## src/rtl/demux_xor_arbiter.sv

```systemverilog
// Four-requester round-robin arbiter feeding a single XOR/XNOR unit; the
// completion pulse is demuxed back to the requester that was granted.
module demux_xor_arbiter #(
    parameter int WIDTH = 8
) (
    input  logic                 clk,
    input  logic                 rst_n,
    input  logic [3:0]           req,
    input  logic [4*WIDTH-1:0]   a_in,
    input  logic [4*WIDTH-1:0]   b_in,
    output logic [3:0]           gnt,
    output logic [3:0]           done,
    output logic                 rsp_valid,
    output logic [1:0]           rsp_id,
    output logic [WIDTH-1:0]     xor_o,
    output logic [WIDTH-1:0]     xnor_o,
    output logic                 busy
);
    localparam int NREQ = 4;

    typedef enum logic [1:0] {
        IDLE = 2'b00,
        EXEC = 2'b01,
        DONE = 2'b10
    } state_t;

    typedef struct packed {
        logic [WIDTH-1:0] a;
        logic [WIDTH-1:0] b;
    } opnd_t;

    state_t                state;
    opnd_t [NREQ-1:0]      lane;
    opnd_t                 cap;
    logic [1:0]            ptr;
    logic [1:0]            win_id;
    logic [1:0]            idx;
    logic                  win_vld;

    for (genvar i = 0; i < NREQ; i++) begin : g_lane
        assign lane[i].a = a_in[i*WIDTH +: WIDTH];
        assign lane[i].b = b_in[i*WIDTH +: WIDTH];
    end

    // Rotating search starting at ptr: the only tie-break, so no fixed priority.
    always_comb begin
        win_vld = 1'b0;
        win_id  = 2'd0;
        idx     = 2'd0;
        for (int k = 0; k < NREQ; k++) begin
            idx = ptr + 2'(k);
            if (!win_vld && req[idx]) begin
                win_vld = 1'b1;
                win_id  = idx;
            end
        end
    end

    always_ff @(posedge clk) begin
        if (!rst_n) begin
            state     <= IDLE;
            ptr       <= 2'd0;
            gnt       <= 4'd0;
            done      <= 4'd0;
            rsp_valid <= 1'b0;
            rsp_id    <= 2'd0;
            xor_o     <= '0;
            xnor_o    <= '1;
            cap       <= '0;
        end else begin
            case (state)
                IDLE: begin
                    if (win_vld) begin
                        cap    <= lane[win_id];
                        gnt    <= 4'(1) << win_id;
                        rsp_id <= win_id;
                        state  <= EXEC;
                    end
                end
                EXEC: begin
                    // Result comes only from the captured operands, so late input changes are ignored.
                    xor_o     <= cap.a ^ cap.b;
                    xnor_o    <= ~(cap.a ^ cap.b);
                    gnt       <= 4'd0;
                    done      <= 4'(1) << rsp_id;
                    rsp_valid <= 1'b1;
                    state     <= DONE;
                end
                DONE: begin
                    done      <= 4'd0;
                    rsp_valid <= 1'b0;
                    ptr       <= rsp_id + 2'd1;
                    rsp_id    <= 2'd0;
                    state     <= IDLE;
                end
                default: begin
                    gnt       <= 4'd0;
                    done      <= 4'd0;
                    rsp_valid <= 1'b0;
                    state     <= IDLE;
                end
            endcase
        end
    end

    assign busy = (state != IDLE);

endmodule

```

## config.mk

```make
export PLATFORM = ihp-sg13g2
export DESIGN_NAME = demux_xor_arbiter
export DESIGN_NICKNAME = d
export VERILOG_FILES = /design/src/rtl/demux_xor_arbiter.sv
export SDC_FILE = /design/constraint.sdc
export NUM_CORES = 1
export LEC_CHECK = 0
export ABC_AREA = 0
export BUFFER_PORTS_ARGS = -buffer_cell sg13g2_buf_4
export CAP_MARGIN = 20
export CORE_ASPECT_RATIO = 1.1
export CORE_MARGIN = 35
export CORE_UTILIZATION = 45
export DETAILED_ROUTE_END_ITERATION = 12
export GPL_TIMING_DRIVEN = 0
export PLACE_DENSITY = 0.71
export SETUP_SLACK_MARGIN = 0.4
export SLEW_MARGIN = 10
export SYNTH_ARGS = -nofsm -noshare
export SYNTH_HDL_FRONTEND = slang
export SYNTH_SLANG_ARGS = --single-unit
```

## constraint.sdc

```tcl
create_clock -name clk -period 2 [get_ports clk]
set_clock_uncertainty 0.15 [all_clocks]
set_input_delay 0.2 -clock clk [delete_from_list [all_inputs] [get_ports clk]]
set_output_delay 0.2 -clock clk [all_outputs]
set_load 0.005 [all_outputs]
```

==> flow_metrics.py, run 1 <==
metrics = {
    "logic_synthesis": {
        "synth_area_per_cell_um2": 14.8,
        "ys_ff_latch": 47,
        "synth-xor-area-share": 0.0211,
        "synth_simple_gate_area_frac": 0.205,
        "syn_inst": 372,
        "synth_comb_area_leader": "compound AO/OA/AOI/OAI gates",
        "ys.flop_type": "dfrbpq_1",
        "yosysWarnings": 1,
        "synth_compound_area_frac": 0.262,
        "muxShareOfSynthArea": 0.00329,
        "synth_top_area_frac": 0.418,
        "synthTopCellsByArea": "dfrbpq_1, a21oi_1, o21ai_1",
        "ys_types": 32,
        "synth_top_area_cell": "dfrbpq_1",
        "yosysSeqAreaShare": 0.418,
        "synth_area_mm2": 0.00551,
    },
    "finish": {
        "nNetsFinal": 627,
        "num-fill-cells": 618,
        "n_antenna_cell": 0,
        "drive_gt1_frac": 0.263,
        "final-seq-area_mm2": 0.00230,
        "fin_cells": 556,
        "syn_to_final_growth_pct": 39.3,
        "multi_input_area_mm2": 0.00272,
    },
    "worst_setup_path": {
        "critPathSlowestCell": "dfrbpq_1",
        "timing.rr.start": "ptr[1]",
        "arrival_ps": 1520,
        "cp-startpoint": "ptr[1]",
        "reg2reg_depth": 9,
        "crit_family": "buffers and inverters",
        "cpMostUsedCell": "buf_4",
        "crit_cells": 9,
        "cp-endpoint": "cap[1]",
        "reg2reg_slack_ps": 450,
        "cp_num_buf_inv": 5,
        "worst_path_largest_cell_delay_ps": 220,
        "cp.required_ps": 1970,
        "worstPathMaxFanout": 8,
        "critPathCaptureType": "flip-flop",
        "path_cells": "buf_4 > buf_4 > and4_1 > buf_4 > buf_4 > buf_4 > o21ai_1 > a221oi_1 > or2_1",
        "start_kind": "flip-flop",
        "critPathKind": "reg2reg",
        "r2r-end": "cap[1]",
    },
    "detailed_routing": {
        "drt-metal2-wl_um": 8460,
        "ant_nets": 0,
        "vias": 3301,
        "routed_via_density": 5.94,
        "drtPass1Iterations": 4,
        "drc": 0,
        "routed_wl_um": 16900,
        "drt_iter0_drc": 228,
        "wl_per_cell_um": 30.5,
        "dr_wl_metal4_um": 1150,
        "metal3_length_um": 7320,
    },
    "run_status": {
        "status": "completed",
    },
    "clock_tree": {
        "clk_latency_ps": 230,
        "clk_pin_slew_ps": 50,
        "ctsHoldBuffers": 0,
        "htreeDepth": 3,
        "cts_sinks": 47,
        "clockRootBuffer": "buf_4",
        "cts_tree": "done",
        "cts-buffers-inserted": 9,
        "cts_max_path_buffers": 2,
    },
    "global_route": {
        "track_usage": 0.0675,
        "grt_pass1_vias": 3398,
        "antenna_found_initial": 0,
        "grt-ovfl-total": 0,
        "grt_max_degree": 9,
        "grt_pass1_wl_um": 24300,
    },
    "sta": {
        "max_slew_margin": 0.887,
        "drv_fanout": 0,
        "rsz0062_at_grt": "yes",
        "finalCritPeriodShare": 0.774,
        "period_minus_slack_ps": 1550,
        "tns_ps": 0,
        "fmax_mhz": 646,
        "tightest_slew_ps": 284,
        "hold_viol": 0,
        "finalSetupViolCount": 0,
        "drv_slew": 0,
    },
    "floorplan": {
        "die_y_um": 186,
        "core-area_mm2": 0.0115,
        "start_util": 0.478,
        "die-area_mm2": 0.0327,
        "row_count": 29,
        "tap_cells": 0,
        "die_x_um": 176,
        "ios": 98,
    },
    "place": {
        "post-place-cells": 539,
        "place_congestion": 0.550,
        "dp_hpwl_um": 14100,
        "numPortBuffers": 95,
    },
    "power_and_ir_drop": {
        "p_per_area_mw_per_mm2": 311,
        "power_leakage_uw": 0.286,
        "vdd_drop_max_mv": 5.44,
    },
    "worst_hold_path": {
        "min_path_type": "in2reg",
        "hp-start": "b_in[13]",
    },
    "flow_run": {
        "cap_viol_max_count": 0,
    },
}
==> worst min-delay path by stage <==
stage,cells after the start,to,slack [ps]
after detailed placement,2,xor_o[7],130
final,4,cap[5],90
after floorplan,2,xor_o[0],120
after global routing,4,cap[5],80
after global placement,2,xor_o[2],130
after CTS,4,cap[8],80
==> what timing repair did <==
action,in CTS,in global routing
setup buffers,3,4
resized for setup,11,14
pin swaps,2,3
endpoints found under the setup margin,13,11
==> worst register-to-register path, delay by kind of cell, from the launching register on <==
family / cells / stage delay, ps
DFF: 1 / 220
and+or+nand+nor: 2 / 260
buffers and inverters: 5 / 580
AOI/OAI and AO/OA: 2 / 230
==> cells in the mapped netlist (all sizes together) (11+ instances only) <==
cell type and instances:
a21oi 68, a221oi 19, buf 33, dfrbpq 47, inv 19, nand2 22, nand3 21, nand3b 17
nor2 11, o21ai 48, or2 21
==> logic make-up (layout without fill, tap and decap cells) <==
family	Yosys count	count (layout)
AOI/OAI and AO/OA	144	144
and+or+nand+nor	119	119
buffers and inverters	52	190
DFF	47	47
xor gates and xnor gates	8	8
other	1	47
muxes	1	1
==> metrics by stage <==
step                power (uW)   util  instance area, um2  worst slack [ps]  hold WS, ps
floorplan                 1740      -                5850               664          124
global placement          1970  0.627                7220               407          130
detailed placement        2000  0.643                7410               111          132
CTS                       2380  0.659                7590               409         85.0
global route              2480  0.666                7680               396         80.1
finish                    2380  0.666                7680               452         91.8
==> routing by layer <==
| layer | part of all wire | GRT usage | vias up |
|---|---|---|---|
| Metal1 | - | - | 1682 |
| Metal2 | 0.50 | 0.169 | 1495 |
| Metal3 | 0.43 | 0.104 | 120 |
| Metal4 | 0.068 | 0.00476 | 4 |
| Metal5 | 0.00024 | 0 | - |
==> area by class of cell <==
class / instances / area share
timing repair buffer: 128 / 0.218
clock buffer: 9 / 0.0170
clock inverter: 1 / 0.000709
tie: 47 / 0.0444
inverter: 19 / 0.0135
sequential: 47 / 0.300
multi-input combinational: 272 / 0.354
buffer: 33 / 0.0518
==> flip-flops by register name, summed over array words and instances (netlist names) <==
signal     flops
cap           16
xnor_o         8
xor_o          8
done           4
gnt            4
ptr            2
rsp_id         2
state          2
rsp_valid      1
==> report_power, final <==
part,switching [uW],internal (uW)
combinational,271,291
clock,208,167
sequential,51.8,1400
==> layout by cell type (no fill, tap or decap), types with 3 or more instances in the layout <==
cell        n
nand3b_1   17
tiehi      47
buf_1      31
nand2_1    22
dfrbpq_1   46
buf_4     120
xor2_1      8
nor2b_1     6
a21o_1      8
or2_1      21
inv_1      20
o21ai_1    48
a221oi_1   19
nand2b_1    8
a21oi_1    66
nor2_1     10
and2_1      3
buf_2      16
nand3_1    21
(Power assumes the default switching activity.)
==> run 2: changes to the inputs <==
Settings changed: PLACE_DENSITY 0.71 to 0.73.
Clock period 2 ns to 1.31 ns, I/O delays scaled along.
==> flow_metrics.py, run 2 (synthesis results as in run 1) <==
metrics = {
    "run_status": {
        "status": "complete, but fails checks",
        "violations": "negative setup slack",
    },
    "power_and_ir_drop": {
        "p_seq_frac": 0.541,
        "power_frac_comb": 0.296,
        "cellInternalPower_uw": 3140,
        "p_sw_uw": 941,
        "p_per_area_mw_per_mm2": 451,
        "power_leakage_uw": 0.254,
        "vdd_drop_max_mv": 12.1,
        "switching_share": 0.230,
        "clock_power_share": 0.162,
    },
    "detailed_routing": {
        "drt_iter0_drc": 233,
        "routed_via_density": 6.09,
        "wl_per_cell_um": 30.9,
        "vias": 3640,
        "drc": 0,
        "drtPass1Iterations": 4,
        "routed_wl_um": 18500,
        "ant_nets": 0,
    },
    "sta": {
        "fmax_mhz": 705,
        "rsz0062_at_grt": "yes",
        "finalSetupViolCount": 18,
        "finalCritPeriodShare": 1.08,
        "tightest_slew_ps": 355,
        "period_minus_slack_ps": 1420,
        "max_slew_margin": 0.859,
        "drv_slew": 0,
        "drv_fanout": 0,
        "layout_setup_ws_ps": -109,
        "hold_viol": 0,
    },
    "worst_setup_path": {
        "worstPathMaxFanout": 8,
        "critPathCaptureType": "flip-flop",
        "critPathSlowestCell": "nor4_2",
        "start_kind": "flip-flop",
        "critPathKind": "reg2reg",
        "cp.required_ps": 1280,
        "worst_path_largest_cell_delay_ps": 230,
        "reg2reg_slack_ps": -110,
        "arrival_ps": 1390,
        "path_cells": "buf_8 > buf_16 > nor4_2 > buf_8 > buf_16 > o21ai_1 > a221oi_1 > or2_1",
    },
    "clock_tree": {
        "htreeDepth": 3,
        "cts_sinks": 47,
        "clk_pin_slew_ps": 50,
        "cts_max_path_buffers": 2,
        "cts-buffers-inserted": 9,
        "clk_latency_ps": 240,
        "clockRootBuffer": "buf_4",
        "cts_tree": "done",
    },
    "global_route": {
        "track_usage": 0.0729,
        "antenna_found_initial": 0,
        "grt_pass1_vias": 3601,
        "grt_max_degree": 9,
        "grt-ovfl-total": 0,
        "grt_pass1_wl_um": 26100,
    },
    "finish": {
        "largest_reg_flops": 16,
        "top_regs": "cap x16, xnor_o x8, xor_o x8",
        "fin_cells": 598,
        "fin_area_mm2": 0.00906,
        "final_common_cell": "buf_4",
        "final_cell_mix": "buf_4, a21oi_1, o21ai_1",
        "drive_gt1_frac": 0.368,
        "syn_to_final_growth_pct": 64.5,
        "num-fill-cells": 445,
        "nNetsFinal": 663,
        "post-route-util": 0.787,
        "n_antenna_cell": 0,
        "regMostFlops": "cap",
    },
    "place": {
        "numPortBuffers": 95,
        "dp_hpwl_um": 13600,
        "post-place-cells": 539,
        "place_area_mm2": 0.00756,
        "place_congestion": 0.560,
    },
    "worst_hold_path": {
        "min_path_type": "in2reg",
    },
    "floorplan": {
        "ios": 98,
        "row_count": 29,
        "die-area_mm2": 0.0327,
        "die_x_um": 176,
        "tap_cells": 0,
        "start_util": 0.478,
        "core-area_mm2": 0.0115,
        "die_y_um": 186,
    },
    "flow_run": {
        "cap_viol_max_count": 0,
    },
}
==> run 2: cell count changes in the layout (fill, tap and decap cells not counted), moves of 4 or more <==
cell / change
nor2_2: +4
a21oi_1: -16
buf_8: +30
buf_16: +11
a21oi_2: +16
nor2_1: -4
==> run 2: critical path: cells and delay by family, from the launching register on <==
family | cells | cell delay, ps
buf+inv | 4 | 360
flops | 1 | 200
simple gates | 2 | 340
compound gates | 2 | 250
==> run 2: path summary, 6_finish.rpt <==
kind                            startpoint        to  cells past startpoint
worst max-delay path                ptr[1]    cap[3]                      8
worst min-delay path              b_in[17]    cap[1]                      4
worst max register to register      ptr[1]    cap[3]                      8
worst min register to register    xor_o[1]  xor_o[1]                      2
==> run 2: layer usage <==
| metal | global-route usage | wire length (um) | vias to the layer above | share of wire |
|---|---|---|---|---|
| Metal5 | 0 | 0 | - | 0 |
| Metal4 | 0.00517 | 1470 | 0 | 0.079 |
| Metal3 | 0.113 | 8080 | 205 | 0.44 |
| Metal2 | 0.182 | 8940 | 1675 | 0.48 |
| Metal1 | - | - | 1760 | - |
==> run 2: metrics by stage <==
stage | worst slack (ps) | TNS (ps) | total power (uW) | hold WS (ps)
detailed placement | -633 | -8750 | 3090 | 132
CTS | -79.9 | -595 | 3980 | 4.88
finish | -109 | -1200 | 4090 | 15.3
global route | -150 | -2150 | 4250 | 1.29
floorplan | 44.7 | 0 | 2690 | 124
global placement | -325 | -3950 | 3050 | 130
==> run 2: layout make-up <==
| cell class | instances | area, um2 | share of cell area |
|---|---|---|---|
| inverter | 19 | 122 | 0.0134 |
| timing repair buffer | 164 | 2550 | 0.282 |
| sequential | 47 | 2310 | 0.255 |
| tie | 47 | 341 | 0.0376 |
| clock buffer | 15 | 174 | 0.0192 |
| multi-input combinational | 272 | 2850 | 0.314 |
| clock inverter | 1 | 5.44 | 0.000600 |
| buffer | 33 | 709 | 0.0783 |
==> run 2: power groups by stage <==
stage,Clock [uW],Combinational (uW),Sequential (uW)
after floorplan,0,482,2210
final,663,1210,2210
after global routing,733,1290,2220
after CTS,676,1090,2210
after global placement,0,815,2240
after detailed placement,0,858,2240
==> run 2: timing repair <==
item | in CTS | in global routing
endpoints found under the hold margin | 1 | 2
endpoints found under the setup margin | 49 | 49
hold buffers | 1 | 2
pin swaps | 28 | 42
setup buffers | 29 | 11
resized for setup | 108 | 39
==> run 3: changes to the inputs <==
==> constraint.sdc (replaced) <==
create_clock -name clk -period 1.31 [get_ports clk]
set_clock_uncertainty 0.15 [all_clocks]
set_input_delay 0.3275 -clock clk [delete_from_list [all_inputs] [get_ports clk]]
set_output_delay 0.3275 -clock clk [all_outputs]
set_load 0.005 [all_outputs]
==> flow_metrics.py, run 3 (synthesis results as in run 1) <==
metrics = {
    "run_status": {
        "status": "complete, but fails checks",
        "violations": "negative setup slack",
    },
    "worst_setup_path": {
        "critPathKind": "in2reg",
        "path_cells": "buf_16 > buf_16 > nor2b_2 > nor4_2 > buf_8 > buf_8 > o21ai_1 > a221oi_1 > or2_1",
        "critPathSlowestCell": "nor4_2",
        "critPathCaptureType": "flip-flop",
        "reg2reg_depth": 9,
        "worst_path_largest_cell_delay_ps": 250,
        "cp.required_ps": 1290,
        "start_kind": "input pin",
        "worstPathMaxFanout": 8,
        "arrival_ps": 1460,
        "crit_family": "simple AND/OR/NAND/NOR gates",
        "crit_cells": 9,
        "cp_num_buf_inv": 4,
    },
    "sta": {
        "period_minus_slack_ps": 1490,
        "drv_fanout": 0,
        "drv_slew": 0,
        "finalCritPeriodShare": 1.14,
        "rsz0062_at_grt": "yes",
        "finalSetupViolCount": 26,
        "max_slew_margin": 0.904,
        "layout_setup_ws_ps": -178,
        "fmax_mhz": 672,
        "tns_ps": -2160,
        "tightest_slew_ps": 241,
        "hold_viol": 0,
    },
    "floorplan": {
        "die-area_mm2": 0.0327,
        "row_count": 29,
        "start_util": 0.478,
        "tap_cells": 0,
        "ios": 98,
        "die_x_um": 176,
        "core-area_mm2": 0.0115,
        "die_y_um": 186,
    },
    "clock_tree": {
        "htreeDepth": 3,
        "clk_pin_slew_ps": 50,
        "cts-buffers-inserted": 9,
        "cts_tree": "done",
        "cts_sinks": 47,
        "clockRootBuffer": "buf_4",
        "clk_latency_ps": 240,
        "cts_max_path_buffers": 2,
        "ctsHoldBuffers": 0,
    },
    "finish": {
        "post-route-util": 0.895,
        "nNetsFinal": 715,
        "final_cell_mix": "buf_4, buf_8, buf_1",
        "num-fill-cells": 282,
        "n_antenna_cell": 0,
        "top_regs": "cap x16, xnor_o x8, xor_o x8",
        "largest_reg_flops": 16,
        "drive_gt1_frac": 0.443,
        "regMostFlops": "cap",
        "syn_to_final_growth_pct": 87.2,
        "fin_area_mm2": 0.0103,
        "final_common_cell": "buf_4",
        "fin_cells": 644,
    },
    "power_and_ir_drop": {
        "p_per_area_mw_per_mm2": 432,
        "switching_share": 0.247,
        "vdd_drop_max_mv": 3.43,
        "p_seq_frac": 0.506,
        "cellInternalPower_uw": 3360,
        "power_frac_comb": 0.356,
        "clock_power_share": 0.137,
        "power_leakage_uw": 0.226,
        "p_sw_uw": 1100,
    },
    "place": {
        "place_congestion": 0.553,
        "numPortBuffers": 95,
        "dp_hpwl_um": 13700,
        "place_area_mm2": 0.00764,
        "dp_slack_ps": -696,
        "post-place-cells": 539,
    },
    "detailed_routing": {
        "metal3_length_um": 9190,
        "drt-metal2-wl_um": 11800,
        "wl_per_cell_um": 36.7,
        "drt_iter0_drc": 490,
        "drc": 0,
        "ant_nets": 0,
        "vias": 4258,
        "dr_wl_metal4_um": 2600,
        "routed_via_density": 6.61,
        "drtPass1Iterations": 5,
        "routed_wl_um": 23600,
    },
    "global_route": {
        "grt_max_degree": 9,
        "grt-ovfl-total": 0,
        "track_usage": 0.0817,
        "grt_pass1_wl_um": 29300,
        "grt_pass1_vias": 3784,
        "antenna_found_initial": 0,
    },
    "worst_hold_path": {
        "hold_depth": 2,
        "min_path_type": "reg2reg",
    },
    "flow_run": {
        "cap_viol_max_count": 0,
    },
}
## run 3: cell count changes in the layout (fill, tap and decap cells not counted), sizes merged
cell | before | now
buf | 209 | 258
dlygate4sd3 | 3 | 0
## run 3: worst paths after layout
check	startpoint	end	slack, ps
max reg2reg	state[0]	cap[5]	-170
max	req[0]	cap[5]	-180
min reg2reg	done[3]	done[3]	210
min	done[3]	done[3]	210
## run 3: per-stage QoR
stage	hold slack, ps	total power (uW)
after floorplan	123	2720
after global placement	128	3060
after detailed placement	133	3110
after CTS	161	4120
after global routing	207	4580
final	214	4460
## run 3: layout make-up
cell class,count,area (um2),area share
plain buffers,33,815,0.0790
clock buffers,9,131,0.0127
repair buffers,216,3590,0.348
multi-input cells,272,2940,0.285
tie cells,47,341,0.0331
clock inverters,1,5.44,0.000528
inverters,19,134,0.0130
flip-flops and latches,47,2360,0.229
## run 3: tightest hold or removal path, cell delays in order (launching register included)
cell and delay [ps]:
dfrbpq_2 210, nand2_1 50, a21oi_1 80
## run 3: power by group through the flow
stage	Sequential [uW]	Combinational [uW]	Clock (uW)
finish	2260	1590	612
floorplan	2210	505	0
detailed placement	2230	878	0
global route	2260	1670	650
CTS	2240	1310	583
global placement	2230	837	0
## run 3: what timing repair did
item                       in CTS  in global routing
pin swaps                      51                 43
gates resized for setup       203                 58
setup buffers                  71                 24
setup endpoints to repair      75                 75
## run 3: layer usage
layer | GRT usage | part of all wire
Metal2 | 0.217 | 0.50
Metal3 | 0.117 | 0.39
Metal4 | 0.00463 | 0.11
Metal5 | 0 | 0.0019
